[config.mk]
export PLATFORM = asap7
export DESIGN_NAME = ov7670_config_sequencer_flat
export DESIGN_NICKNAME = d
export VERILOG_FILES = /design/src/rtl/ov7670_config_sequencer_if.sv /design/src/rtl/ov7670_config_sequencer.sv /design/src/flat_wrapper.sv
export SDC_FILE = /design/constraint.sdc
export NUM_CORES = 1
export LEC_CHECK = 0
export BUFFER_PORTS_ARGS = -buffer_cell BUFx2_ASAP7_75t_R
export CAP_MARGIN = 20
export CORE_AREA = 1.2 1.2 10.7 10.9
export CORNER = TC
export CTS_CLUSTER_DIAMETER = 8
export DETAILED_ROUTE_END_ITERATION = 16
export DIE_AREA = 0 0 11.9 12.1
export PLACE_DENSITY = 0.73
export SLEW_MARGIN = 40
export SYNTH_ARGS = -nofsm -noshare
export SYNTH_HDL_FRONTEND = slang
export SYNTH_SLANG_ARGS = --single-unit
[constraint.sdc]
# times in ps, capacitances in fF
create_clock -name clk -period 400 [get_ports clk]
set_input_delay 0 -clock clk [delete_from_list [all_inputs] [get_ports clk]]
set_output_delay 0 -clock clk [all_outputs]
set_load 1 [all_outputs]
[src/rtl/ov7670_config_sequencer_if.sv]
// ROM read port and SCCB write-command channel between the config sequencer
// and its ROM / SCCB master.
interface ov7670_config_sequencer_if;
  logic [7:0]  rom_addr;
  logic [15:0] rom_dout;
  logic        sccb_valid;
  logic        sccb_ready;
  logic [7:0]  sccb_reg;
  logic [7:0]  sccb_data;
  logic        sccb_done;

  modport master (
    output rom_addr,
    input  rom_dout,
    output sccb_valid,
    input  sccb_ready,
    output sccb_reg,
    output sccb_data,
    input  sccb_done
  );

  modport slave (
    input  rom_addr,
    output rom_dout,
    input  sccb_valid,
    output sccb_ready,
    input  sccb_reg,
    input  sccb_data,
    output sccb_done
  );
endinterface

[src/rtl/ov7670_config_sequencer.sv]
// Walks the OV7670 configuration ROM and issues each entry as an SCCB write,
// honouring delay (16'hFFF0) and end (16'hFFFF) markers.
module ov7670_config_sequencer #(
  parameter int unsigned CLK_FREQ = 50_000_000,
  parameter int unsigned DELAY_MS = 10
) (
  input  logic clk,
  input  logic rst_n,
  input  logic start,
  ov7670_config_sequencer_if.master bus,
  output logic busy,
  output logic done
);

  localparam int unsigned DELAY_CYCLES = (CLK_FREQ / 1000) * DELAY_MS;
  localparam int unsigned CNT_W        = (DELAY_CYCLES > 1) ? $clog2(DELAY_CYCLES) : 1;
  localparam logic [15:0] END_MARK     = 16'hFFFF;
  localparam logic [15:0] DELAY_MARK   = 16'hFFF0;
  localparam logic [7:0]  LAST_ADDR    = 8'hFF;

  if (DELAY_CYCLES < 1) begin : g_bad_delay
    $error("DELAY_CYCLES must be at least 1");
  end

  typedef enum logic [2:0] {
    S_IDLE,
    S_FETCH,
    S_DECODE,
    S_SEND,
    S_WAIT_DONE,
    S_DELAY,
    S_DONE
  } state_t;

  state_t             state_q, state_d;
  logic [7:0]         addr_q, addr_d;
  logic               valid_q, valid_d;
  logic [7:0]         reg_q, reg_d;
  logic [7:0]         data_q, data_d;
  logic               busy_q, busy_d;
  logic               done_q, done_d;
  logic [CNT_W-1:0]   cnt_q, cnt_d;
  logic               advance;

  // State and registered outputs
  always_ff @(posedge clk or negedge rst_n) begin
    if (!rst_n) begin
      state_q <= S_IDLE;
      addr_q  <= 8'd0;
      valid_q <= 1'b0;
      reg_q   <= 8'd0;
      data_q  <= 8'd0;
      busy_q  <= 1'b0;
      done_q  <= 1'b0;
      cnt_q   <= '0;
    end else begin
      state_q <= state_d;
      addr_q  <= addr_d;
      valid_q <= valid_d;
      reg_q   <= reg_d;
      data_q  <= data_d;
      busy_q  <= busy_d;
      done_q  <= done_d;
      cnt_q   <= cnt_d;
    end
  end

  // Next-state and next-output logic
  always_comb begin
    state_d = state_q;
    addr_d  = addr_q;
    reg_d   = reg_q;
    data_d  = data_q;
    cnt_d   = cnt_q;
    advance = 1'b0;

    unique case (state_q)
      S_IDLE, S_DONE: begin
        if (start) begin
          addr_d  = 8'd0;
          state_d = S_FETCH;
        end
      end
      S_FETCH: state_d = S_DECODE;
      S_DECODE: begin
        if (bus.rom_dout == END_MARK) begin
          state_d = S_DONE;
        end else if (bus.rom_dout == DELAY_MARK) begin
          cnt_d   = CNT_W'(DELAY_CYCLES - 1);
          state_d = S_DELAY;
        end else begin
          reg_d   = bus.rom_dout[15:8];
          data_d  = bus.rom_dout[7:0];
          state_d = S_SEND;
        end
      end
      S_SEND: begin
        if (bus.sccb_ready) state_d = S_WAIT_DONE;
      end
      S_WAIT_DONE: advance = bus.sccb_done;
      S_DELAY: begin
        if (cnt_q == '0) advance = 1'b1;
        else             cnt_d   = cnt_q - CNT_W'(1);
      end
      default: state_d = S_IDLE;
    endcase

    // Address saturates at the last ROM entry so the walk always terminates
    if (advance) begin
      if (addr_q == LAST_ADDR) begin
        state_d = S_DONE;
      end else begin
        addr_d  = 8'(addr_q + 8'd1);
        state_d = S_FETCH;
      end
    end

    valid_d = (state_d == S_SEND);
    done_d  = (state_d == S_DONE);
    busy_d  = (state_d != S_IDLE) && (state_d != S_DONE);
  end

  assign bus.rom_addr   = addr_q;
  assign bus.sccb_valid = valid_q;
  assign bus.sccb_reg   = reg_q;
  assign bus.sccb_data  = data_q;
  assign busy           = busy_q;
  assign done           = done_q;

endmodule

[src/flat_wrapper.sv]
// flat-port wrapper written by rule: the top's interface ports become plain ports
module ov7670_config_sequencer_flat 
#(
  parameter int unsigned CLK_FREQ = 50_000_000,
  parameter int unsigned DELAY_MS = 10
)
  (clk, rst_n, start, busy, done, bus_rom_addr, bus_rom_dout, bus_sccb_valid, bus_sccb_ready, bus_sccb_reg, bus_sccb_data, bus_sccb_done);
  ov7670_config_sequencer_if bus_i ();
  input  logic clk;
  input  logic rst_n;
  input  logic start;
  output logic busy;
  output logic done;
  output wire logic [$bits(bus_i.rom_addr)-1:0] bus_rom_addr;
  input wire logic [$bits(bus_i.rom_dout)-1:0] bus_rom_dout;
  output wire logic [$bits(bus_i.sccb_valid)-1:0] bus_sccb_valid;
  input wire logic [$bits(bus_i.sccb_ready)-1:0] bus_sccb_ready;
  output wire logic [$bits(bus_i.sccb_reg)-1:0] bus_sccb_reg;
  output wire logic [$bits(bus_i.sccb_data)-1:0] bus_sccb_data;
  input wire logic [$bits(bus_i.sccb_done)-1:0] bus_sccb_done;
  assign bus_rom_addr = bus_i.rom_addr;
  assign bus_i.rom_dout = bus_rom_dout;
  assign bus_sccb_valid = bus_i.sccb_valid;
  assign bus_i.sccb_ready = bus_sccb_ready;
  assign bus_sccb_reg = bus_i.sccb_reg;
  assign bus_sccb_data = bus_i.sccb_data;
  assign bus_i.sccb_done = bus_sccb_done;
  ov7670_config_sequencer #(.CLK_FREQ(CLK_FREQ), .DELAY_MS(DELAY_MS)) u_core (.clk(clk), .rst_n(rst_n), .start(start), .bus(bus_i), .busy(busy), .done(done));
endmodule
# Word-level counts from Yosys, hierarchy flattened
# Index checks and enable logic that the tools add are counted.
# totals
out_inout_bits,27
wordCells,53
input_bits,21
ff_bits,49
# classes
bitwise,2
n_reduce_logical,9
mux,17
add_sub_neg,2
eq_ne,15
# op_table
cell,n
$mux W19,3
$pmux W19 S2,1
$eq A16 B16 Y1 const B,2
$mux W8,4
$logic_not A19 Y1,1
$sub A19 B1 Y19 const B,1
$mux W3,6
$pmux W3 S5,1
$eq A3 B3 Y1 const B,4
$eq A3 B2 Y1 const B,3
$add A8 B1 Y8 const B,1
$eq A8 B8 Y1 const B,1
$ne A2 B2 Y1 const B,2
$reduce_and A4 Y1,1
$reduce_or A2 Y1,2
$eq A3 B1 Y1 const B,1
$logic_not A3 Y1,1
$ne A3 B3 Y1 const B,1
$reduce_and A3 Y1,1
$reduce_bool A3 Y1,1
$ne A2 B1 Y1 const B,1
$not A1 Y1,2
$pmux W1 S2,1
$reduce_bool A2 Y1,1
2 further kinds,2

# Longest topological paths before layout
# Gate-level depths: netlist of the first run.
# logic_depth
depth_word,7
mapped_depth,8
mapped_depth_nobuf,6

# Worst setup path after synthesis of the first run
# No wires, ideal clock.
# synth_timing
kind,register -> register
startpoint,register u_core.state_q[2]
endpoint,register u_core.cnt_q[0]
arrival_ps,294.9
synth_period_minus_slack_ps,322.9
setup_time_ps,28.0
t_required_ps,372.0
n_path_buf,0
stages_incl_launch_ff,7
path_slack_ps,77.1
cell_sequence,DFFASRHQNx1 -> INVx1 -> AND4x1 -> NAND3x1 -> NAND2x1 -> XNOR2x2 -> NAND2x1
# synth_between
elab_chain_len,3
word_cells_on_any_way,8
cone_classes,5 x eq/ne; 1 x mux; 2 x reduce/logical
# synth_rtl
item,line_no,rtl
"start, declared",ov7670_config_sequencer.sv:35,"state_t state_q, state_d;"
"start signal, assigned",ov7670_config_sequencer.sv:57,state_q <= state_d;
$eq A3 B3 Y1 / $eq A3 B2 Y1 (equally long branches),ov7670_config_sequencer.sv:77,unique case (state_q)
$ne A2 B2 Y1 (no line) (tied with other cells),--,
$reduce_and A4 Y1 (no line),--,
"end signal, assigned",ov7670_config_sequencer.sv:64,cnt_q <= cnt_d;
"end, declared",ov7670_config_sequencer.sv:42,"logic [CNT_W-1:0] cnt_q, cnt_d;"
# Parallel ways exist; a longest one is shown, timed or not.
# A chain may end at the register's enable or synchronous reset.

# Worst setup path in the final report of the first run
# layout_timing
startpoint,register u_core.state_q[2]
endpoint,register u_core.reg_q[3] (netlist: u_core.bus.sccb_reg[3])
# layout_between
elab_chain_len,2
# layout_rtl
item,line_no,rtl
$eq A3 B2 Y1,ov7670_config_sequencer.sv:77,
$reduce_and A3 Y1 (no line),--,
"end signal, assigned",ov7670_config_sequencer.sv:60,reg_q <= reg_d;
"end, declared",ov7670_config_sequencer.sv:38,"logic [7:0] reg_q, reg_d;"
# No other way between the ends.

==> results of run 1 <==
-- kinds of logic after synthesis --
group | Yosys count | share of synthesized area, %
DFF | 49 | 47.0
xor gates and xnor gates | 8 | 3.29
and+or+nand+nor | 109 | 26.5
AOI/OAI and AO/OA | 62 | 16.7
other | 1 | 0.111
buffers and inverters | 48 | 6.35
-- metal layers --
metal	vias to the layer above	part of all wire [%]
M1	1191	-
M2	1679	36
M3	151	51
M4	43	8.2
M5	0	4.9
M6	0	0
M7	-	0
-- tightest hold or removal path: cells and delay by family --
kind / cells / cell delay (ps)
buffers and inverters: 4 / 100
-- worst paths after layout --
path	startpoint	to	slack, ps
setup / recovery	u_core.state_q[2]$_DFF_PN0_	u_core.bus.sccb_reg[3]$_DFFE_PN0P_	37
hold / removal	rst_n	u_core.bus.sccb_reg[6]$_DFFE_PN0P_	2
setup reg to reg	u_core.state_q[2]$_DFF_PN0_	u_core.bus.sccb_reg[3]$_DFFE_PN0P_	37
hold reg to reg	u_core.cnt_q[18]$_DFFE_PN0P_	u_core.cnt_q[18]$_DFFE_PN0P_	55
max in group asynchronous	rst_n	u_core.cnt_q[18]$_DFFE_PN0P_	355
min in group clk	bus_sccb_ready	u_core.done$_DFF_PN0_	6
-- layout make-up --
type	instances	share of cell area (%)
Tie cell	49	4.22
Tap cell	70	4.02
Clock inverter	1	0.144
Inverter	40	3.44
Sequential cell	49	36.6
Multi-Input combinational cell	179	36.1
Timing Repair Buffer	99	14.3
Clock buffer	7	1.21
-- metrics by stage --
stage	hold slack (ps)	power [W]
after floorplan	-21.2	0.000429
after global placement	28.6	0.000477
after detailed placement	28.7	0.000480
after CTS	0.680	0.000586
after global routing	5.51	0.000611
final	2.26	0.000587
-- power groups by stage --
| stage | clock, W | combinational (W) | sequential [W] |
|---|---|---|---|
| 2_1_floorplan | 0 | 0.000192 | 0.000237 |
| 3_3_place_gp | 0 | 0.000232 | 0.000246 |
| 3_5_place_dp | 0 | 0.000233 | 0.000247 |
| 4_1_cts | 0.0000715 | 0.000273 | 0.000242 |
| 5_1_grt | 0.0000757 | 0.000290 | 0.000245 |
| 6_report | 0.0000699 | 0.000275 | 0.000242 |
-- placed cells by master, fill, tap and decap left out, drive strengths merged --
cell / instances
NAND2: 31
OA21: 24
TIEHI: 49
OR4: 4
AOI21: 5
XNOR2: 4
OR3: 12
NOR2: 11
AO32: 2
AND2: 5
INV: 41
OAI21: 11
NAND3: 1
AO211: 1
BUF: 106
OR2: 3
AND5: 8
AND4: 17
XOR2: 4
AND3: 17
DFFASRHQN: 49
OA211: 5
AO21: 14
==> results.py, run 1 <==
metrics = {
    "status": {
        "status": "finished clean",
    },
    "global_route": {
        "top_usage_layer": "M2",
        "grt_pass1_wl_mm": 1.29,
        "grt_use_m3_pct": 13.5,
        "gr-total-overflow": 0,
        "m4_usage_pct": 1.59,
        "track_usage_pct": 6.64,
        "grt_pass1_vias": 2923,
        "m2_usage_pct": 14.9,
        "grt_start_max_net_pins": 50,
    },
    "placed_design": {
        "dp_slack_ps": 55.8,
        "hpwl_um": 549,
        "place_inst": 434,
        "io_buffers": 47,
        "gp_congestion": 0.534,
        "dpl_cell_area_um2": 46.3,
    },
    "die": {
        "die_width_um": 11.9,
        "io_pins": 48,
        "die_area_um2": 144,
        "core_area_um2": 89.3,
        "die_h_um": 12.1,
        "start_util_pct": 44.2,
        "row_count": 35,
    },
    "cts": {
        "cts_hold_buf": 50,
        "cts_made_buffers": 5,
        "clkTransAtPathRegs_ps": 44,
        "clock_sinks": 49,
        "clock_path_buffers": 2,
        "ctsHtreeMaxLevel": 2,
        "cts_tree": "done",
        "cts_setup_buffers": 0,
        "clock_latency_ps": 57,
        "post_cts_resized": 0,
        "cts-root-buf": "BUFx2",
    },
    "logic_synthesis": {
        "yosysTopAreaCell": "DFFASRHQNx1",
        "synth_seq_cells": 49,
        "synth_common_cells": "49 x DFFASRHQNx1, 40 x INVx1, 30 x NAND2x1",
        "avgSynthCellArea_um2": 0.143,
        "yosys_most_used_dff": "DFFASRHQNx1",
        "yosysWarningCount": 1,
        "ys_seq_area_share_pct": 47.0,
        "synth_cell_type_count": 31,
        "synth.top_cell.area_share_pct": 47.0,
        "synthCells": 277,
        "synth_most_common_cell": "DFFASRHQNx1",
        "yosys-top-cells-area": "DFFASRHQNx1 47%, NAND2x1 6.6%, OA21x2 6.2%",
        "async_reset_ff_share_pct": 100,
        "synth_area_um2": 39.5,
    },
    "routing": {
        "dr_wl_m4_um": 63,
        "ant_nets": 0,
        "finalWirelength_um": 773,
        "drt-wirelength-per-cell_um": 1.56,
        "drt_pass1_iterations": 3,
        "dr_total_vias": 3064,
        "vias_per_cell": 6.20,
        "wl_m3_um": 394,
        "drc": 0,
        "m2_length_um": 277,
        "dr.first_iter.drc_count": 189,
    },
    "finish": {
        "drive_gt1_share_pct": 37.0,
        "largest_register_ffs": 19,
        "finish.utilization_pct": 56.9,
        "nets": 444,
        "fin_area_um2": 50.8,
        "antenna_cells": 0,
        "top_register": "u_core.cnt_q",
        "area.sequential_um2": 18.6,
        "nFillCells": 477,
        "multiInputGateArea_um2": 18.4,
        "fin_cells": 494,
        "area_delta_synth_final_pct": 28.7,
    },
    "worst_hold_path": {
        "hold_class": "input port to async pin",
    },
    "setup_path": {
        "crit_buf_inv": 2,
        "crit_path_end_kind": "flip-flop",
        "cp_slowest_cell": "DFFASRHQNx1",
        "path_depth": 7,
        "critPathRequiredTime_ps": 441,
        "crit_family": "simple AND/OR/NAND/NOR gates",
        "start_kind": "flip-flop",
        "cp_cell_sequence": "INVx1 > OR3x1 > AO21x1 > OR2x2 > NAND2x1 > OA21x2 > BUFx2",
        "reg2regPathDepth": 7,
        "crit_type": "flip-flop to flip-flop",
        "worst_path_largest_cell_delay_ps": 86,
        "cp_max_fo": 31,
        "worstPathArrival_ps": 404,
    },
    "sta": {
        "worst_pin_slew_ps": 158,
        "setup_ws_ps": 37.0,
        "period_share_pct": 90.8,
        "hold_violations": 0,
        "tns_ps": 0,
        "layout_min_cycle_time_ps": 363,
        "rsz0062_at_grt": "no",
        "slew_violations": 0,
        "fmax_ghz": 2.75,
        "setup_viol": 0,
        "max_slew_margin_pct": 50.6,
        "finClkSkew_ps": 6.60,
    },
    "pwr": {
        "internal-power_w": 0.000370,
        "leakage_nw": 36.1,
        "switchingPower_w": 0.000216,
        "clock_power_share_pct": 11.9,
        "irDropWorstVdd_mv": 4.05,
        "p_sw_share_pct": 36.9,
        "power_density_nw_per_um2": 11600,
        "power_frac_seq_pct": 41.2,
        "combPwrFrac_pct": 46.9,
    },
    "job": {
        "maxCapViolCount": 0,
    },
}
(Power assumes the default switching activity.)
==> run 2: changes to the inputs <==
- BUFFER_PORTS_ARGS: -buffer_cell BUFx2_ASAP7_75t_R -> -buffer_cell BUFx3_ASAP7_75t_R
- SLEW_MARGIN: 40 -> 0
==> run 2 against run 1 <==
Net effect:
- clock power rose by 17%
- global-route usage rose by 0.17 points
- worst setup slack improved by 1.0 ps
- first-iteration DRC count fell by 51%
- via count barely moved
- critical path depth did not move
- fmax rose by 0.28%
- non-clock buffer count fell by 1
- flip-flop and latch count did not move
- critical path type unchanged
==> results.py, run 2 (synthesized netlist as in run 1, its figures left out) <==
metrics = {
    "global_route": {
        "top_usage_layer": "M3",
        "m2_usage_pct": 14.5,
        "grt_pass1_wl_mm": 1.31,
        "grt_use_m3_pct": 14.6,
        "track_usage_pct": 6.81,
        "grt_pass1_vias": 2940,
        "gr-total-overflow": 0,
        "grt_start_max_net_pins": 50,
        "m4_usage_pct": 1.56,
    },
    "finish": {
        "nets": 443,
        "largest_register_ffs": 19,
        "drive_gt1_share_pct": 36.9,
        "layout_commonest_cell": "BUFx2",
        "top_register": "u_core.cnt_q",
        "area_delta_synth_final_pct": 30.5,
        "antenna_cells": 0,
        "final_cell_mix": "57 x BUFx2, 49 x DFFASRHQNx1, 49 x TIEHIx1",
        "fin_area_um2": 51.5,
        "finish.utilization_pct": 57.7,
        "fin_cells": 493,
    },
    "die": {
        "die_h_um": 12.1,
        "row_count": 35,
        "io_pins": 48,
        "die_area_um2": 144,
        "core_area_um2": 89.3,
        "die_width_um": 11.9,
        "start_util_pct": 44.2,
    },
    "setup_path": {
        "worstPathArrival_ps": 402,
        "critPathCapture": "u_core.bus.sccb_data[4]$_DFFE_PN0P_",
        "crit_type": "flip-flop to flip-flop",
        "reg2regPathDepth": 7,
        "cp_max_fo": 31,
        "r2r_end": "u_core.bus.sccb_data[4]$_DFFE_PN0P_",
        "crit_start": "u_core.state_q[2]$_DFF_PN0_",
        "start_kind": "flip-flop",
        "critPathRequiredTime_ps": 440,
        "r2r_start": "u_core.state_q[2]$_DFF_PN0_",
        "crit_buf_inv": 2,
        "worst_path_largest_cell_delay_ps": 87,
        "reg2reg_slack_ps": 38,
        "crit_family": "simple AND/OR/NAND/NOR gates",
        "cp_cell_sequence": "INVx1 > OR3x1 > AO21x1 > OR2x2 > NAND2x1 > OA21x2 > BUFx2",
        "path_depth": 7,
        "crit_path_end_kind": "flip-flop",
        "cp_slowest_cell": "DFFASRHQNx1",
    },
    "pwr": {
        "irDropWorstVdd_mv": 4.03,
        "leakage_nw": 38.2,
        "power_density_nw_per_um2": 11900,
    },
    "routing": {
        "drt-wirelength-per-cell_um": 1.60,
        "dr_total_vias": 3063,
        "dr_wl_m4_um": 60,
        "wl_m3_um": 417,
        "finalWirelength_um": 789,
        "vias_per_cell": 6.21,
        "drt_pass1_iterations": 4,
        "ant_nets": 0,
        "dr.first_iter.drc_count": 92,
        "m2_length_um": 277,
        "drc": 0,
    },
    "worst_hold_path": {
        "hold_path_depth": 4,
        "hold_class": "input port to flip-flop",
    },
    "sta": {
        "fmax_ghz": 2.76,
        "tns_ps": 0,
        "worst_pin_slew_ps": 222,
        "layout_min_cycle_time_ps": 362,
        "setup_ws_ps": 38.0,
        "rsz0062_at_grt": "no",
        "finClkSkew_ps": 7.01,
        "setup_viol": 0,
        "max_slew_margin_pct": 30.6,
        "slew_violations": 0,
        "hold_violations": 0,
        "period_share_pct": 90.5,
    },
    "cts": {
        "cts_tree": "done",
        "cts-root-buf": "BUFx2",
        "clock_latency_ps": 57,
        "clkTransAtPathRegs_ps": 45,
        "cts_made_buffers": 5,
        "post_cts_resized": 0,
        "ctsHtreeMaxLevel": 2,
        "clock_path_buffers": 2,
        "clock_sinks": 49,
    },
    "placed_design": {
        "gp_congestion": 0.539,
        "io_buffers": 47,
        "dp_slack_ps": 49.7,
        "dpl_cell_area_um2": 47.0,
        "place_inst": 434,
        "hpwl_um": 559,
    },
    "job": {
        "maxCapViolCount": 0,
    },
    "status": {
        "status": "finished clean",
    },
}
==> run 2: area by class of cell <==
type | instances | area (µm²)
Fill cell | 472 | 37.8
Timing Repair Buffer | 98 | 7.83
Sequential cell | 49 | 18.6
Tap cell | 70 | 2.04
Inverter | 40 | 1.75
Clock buffer | 8 | 0.846
Tie cell | 49 | 2.14
Multi-Input combinational cell | 179 | 18.4
==> run 2: where the power goes <==
part           switching [W]  internal, W  total (W)
sequential         0.0000481     0.000194   0.000242
combinational       0.000125     0.000163   0.000288
clock              0.0000455    0.0000361  0.0000816
==> run 2: how the worst min path moves through the flow <==
| stage | start | endpoint |
|---|---|---|
| floorplan | rst_n | u_core.bus.rom_addr[0]$_DFF_PN0_ |
| global placement | bus_rom_dout[7] | u_core.bus.sccb_data[7]$_DFFE_PN0P_ |
| detailed placement | bus_rom_dout[7] | u_core.bus.sccb_data[7]$_DFFE_PN0P_ |
| CTS | bus_sccb_done | u_core.state_q[0]$_DFF_PN0_ |
| global route | bus_sccb_done | u_core.state_q[0]$_DFF_PN0_ |
| finish | bus_sccb_done | u_core.state_q[0]$_DFF_PN0_ |
==> run 2: what timing repair did <==
action / in CTS / in global routing
endpoints found under the hold margin: 66 / 0
setup buffers: 0 / 0
hold buffers: 51 / 0
==> run 2: worst reg2reg max path, stage delays in order, from the launching register on <==
cell and delay (ps):
DFFASRHQNx1 87, INVx1 36, OR3x1 40, AO21x1 31, OR2x2 72, NAND2x1 34, OA21x2 26, BUFx2 19
==> run 2: metrics by stage <==
stage / hold WS [ps] / total power (W)
after floorplan: -21.2 / 0.000429
after global placement: 26.9 / 0.000490
after detailed placement: 27.0 / 0.000493
after CTS: 1.58 / 0.000610
after global routing: 3.53 / 0.000635
final: 2.57 / 0.000611
==> run 2: layer usage <==
| layer | vias up | share of wire (%) |
|---|---|---|
| M1 | 1189 | - |
| M2 | 1673 | 35 |
| M3 | 160 | 53 |
| M4 | 41 | 7.6 |
| M5 | 0 | 4.3 |
| M6 | 0 | 0 |
| M7 | - | 0 |
==> run 3: changes to the inputs <==
- CORE_AREA: 1.2 1.2 10.7 10.9 -> 1 1 10.5 10.7
- DIE_AREA: 0 0 11.9 12.1 -> 0 0 11.5 11.7
- PLACE_DENSITY: 0.73 -> 0.74
==> run 3 against run 2 <==
Net effect:
- sequential power about the same
- clock-buffer cell count shrank 2
- clock power shrank 15%
- worst setup slack improved by 8.0 ps
- clock skew shrank 0.18 ps
- critical path type unchanged
==> results.py, run 3 (synthesized netlist as in run 1, its figures left out) <==
metrics = {
    "finish": {
        "nets": 443,
        "drive_gt1_share_pct": 36.7,
        "top_register": "u_core.cnt_q",
        "area_delta_synth_final_pct": 30.0,
        "finish.utilization_pct": 57.5,
        "layout_commonest_cell": "BUFx2",
        "final_cell_mix": "56 x BUFx2, 49 x DFFASRHQNx1, 49 x TIEHIx1",
        "largest_register_ffs": 19,
        "antenna_cells": 0,
        "nFillCells": 466,
    },
    "routing": {
        "dr_total_vias": 3081,
        "vias_per_cell": 6.26,
        "drc": 0,
        "dr.first_iter.drc_count": 77,
        "drt_pass1_iterations": 2,
        "drt-wirelength-per-cell_um": 1.57,
        "ant_nets": 0,
        "finalWirelength_um": 774,
    },
    "setup_path": {
        "start_kind": "flip-flop",
        "crit_type": "flip-flop to flip-flop",
        "cp_max_fo": 9,
        "crit_path_end_kind": "flip-flop",
        "worstPathArrival_ps": 391,
        "critPathRequiredTime_ps": 437,
    },
    "sta": {
        "worst_pin_slew_ps": 220,
        "setup_viol": 0,
        "hold_violations": 0,
        "rsz0062_at_grt": "no",
        "period_share_pct": 88.5,
        "slew_violations": 0,
        "hold_ws_ps": 2.71,
        "max_slew_margin_pct": 31.1,
        "fmax_ghz": 2.83,
        "finClkSkew_ps": 6.83,
        "tns_ps": 0,
        "layout_min_cycle_time_ps": 354,
        "setup_ws_ps": 46.0,
    },
    "cts": {
        "cts-root-buf": "BUFx2",
        "cts_made_buffers": 5,
        "ctsHtreeMaxLevel": 2,
        "cts_setup_buffers": 0,
        "clock_path_buffers": 2,
        "cts_tree": "done",
        "clock_sinks": 49,
        "clock_latency_ps": 58,
        "clkTransAtPathRegs_ps": 45,
    },
    "pwr": {
        "internal-power_w": 0.000381,
        "power_density_nw_per_um2": 11600,
        "switchingPower_w": 0.000216,
        "leakage_nw": 37.9,
        "combPwrFrac_pct": 47.9,
        "power_frac_seq_pct": 40.5,
        "irDropWorstVdd_mv": 4.64,
        "clock_power_share_pct": 11.6,
        "p_sw_share_pct": 36.2,
    },
    "placed_design": {
        "gp_congestion": 0.569,
        "hpwl_um": 534,
        "dp_slack_ps": 55.7,
        "io_buffers": 47,
    },
    "die": {
        "die_width_um": 11.5,
        "start_util_pct": 44.2,
        "core_area_um2": 89.3,
        "die_area_um2": 135,
        "row_count": 35,
        "io_pins": 48,
        "die_h_um": 11.7,
    },
    "global_route": {
        "grt_pass1_vias": 2991,
        "grt_pass1_wl_mm": 1.31,
        "gr-total-overflow": 0,
        "grt_start_max_net_pins": 50,
        "track_usage_pct": 7.29,
    },
    "worst_hold_path": {
        "hold_class": "input port to flip-flop",
    },
    "job": {
        "maxCapViolCount": 0,
    },
    "status": {
        "status": "finished clean",
    },
}
==> run 3: per-stage QoR <==
stage | cell area [µm²] | std cells | power [W]
after floorplan | 41.6 | 325 | 0.000429
after global placement | 47.0 | 434 | 0.000489
after CTS | 51.3 | 492 | 0.000597
after detailed placement | 47.0 | 434 | 0.000492
final | 51.3 | 492 | 0.000598
after global routing | 51.3 | 492 | 0.000621
==> run 3: repair_timing <==
| item | in CTS | in global routing |
|---|---|---|
| hold buffers | 51 | 0 |
| endpoints found under the hold margin | 66 | 0 |
| resized for setup | 0 | 0 |
==> run 3: layer usage <==
metal / wire length [µm] / GRT usage (%) / part of all wire (%)
M7: 0 / 0 / 0
M6: 0 / 0 / 0
M5: 40 / 2.88 / 5.2
M4: 59 / 1.76 / 7.6
M3: 400 / 15.6 / 52
M2: 273 / 15.4 / 35
==> run 3: power by group through the flow <==
| stage | Combinational, W | Clock, W | Sequential [W] |
|---|---|---|---|
| 3_3_place_gp | 0.000243 | 0 | 0.000246 |
| 2_1_floorplan | 0.000192 | 0 | 0.000237 |
| 6_report | 0.000286 | 0.0000692 | 0.000242 |
| 3_5_place_dp | 0.000245 | 0 | 0.000246 |
| 4_1_cts | 0.000285 | 0.0000704 | 0.000241 |
| 5_1_grt | 0.000301 | 0.0000742 | 0.000246 |
==> run 3: area by class of cell <==
cell class | count | area (µm²) | share of cell area, %
multi-input combinational | 179 | 18.4 | 35.8
tie | 49 | 2.14 | 4.17
sequential | 49 | 18.6 | 36.2
tap | 70 | 2.04 | 3.98
clock buffer | 6 | 0.569 | 1.11
inverter | 40 | 1.75 | 3.41
timing repair buffer | 98 | 7.83 | 15.3
clock inverter | 1 | 0.0729 | 0.142
==> run 3: worst max-delay path, stage by stage (launching register included) <==
cell         delay [ps]
DFFASRHQNx1          83
INVx1                42
AND4x1               59
NAND3x1              37
NAND2x1              54
XNOR2x2              47
NAND2x1              10
==> run 3: final timing paths <==
path / from / endpoint / slack, ps / cells after the start
min in group asynchronous: rst_n / u_core.bus.sccb_data[5]$_DFFE_PN0P_ / 12 / 3
min: bus_sccb_ready / u_core.done$_DFF_PN0_ / 3 / 6
max in group asynchronous: rst_n / u_core.cnt_q[15]$_DFFE_PN0P_ / 344 / 3
min reg2reg: u_core.cnt_q[18]$_DFFE_PN0P_ / u_core.cnt_q[18]$_DFFE_PN0P_ / 57 / 1
max reg2reg: u_core.state_q[0]$_DFF_PN0_ / u_core.cnt_q[0]$_DFFE_PN0P_ / 46 / 6
max: u_core.state_q[0]$_DFF_PN0_ / u_core.cnt_q[0]$_DFFE_PN0P_ / 46 / 6
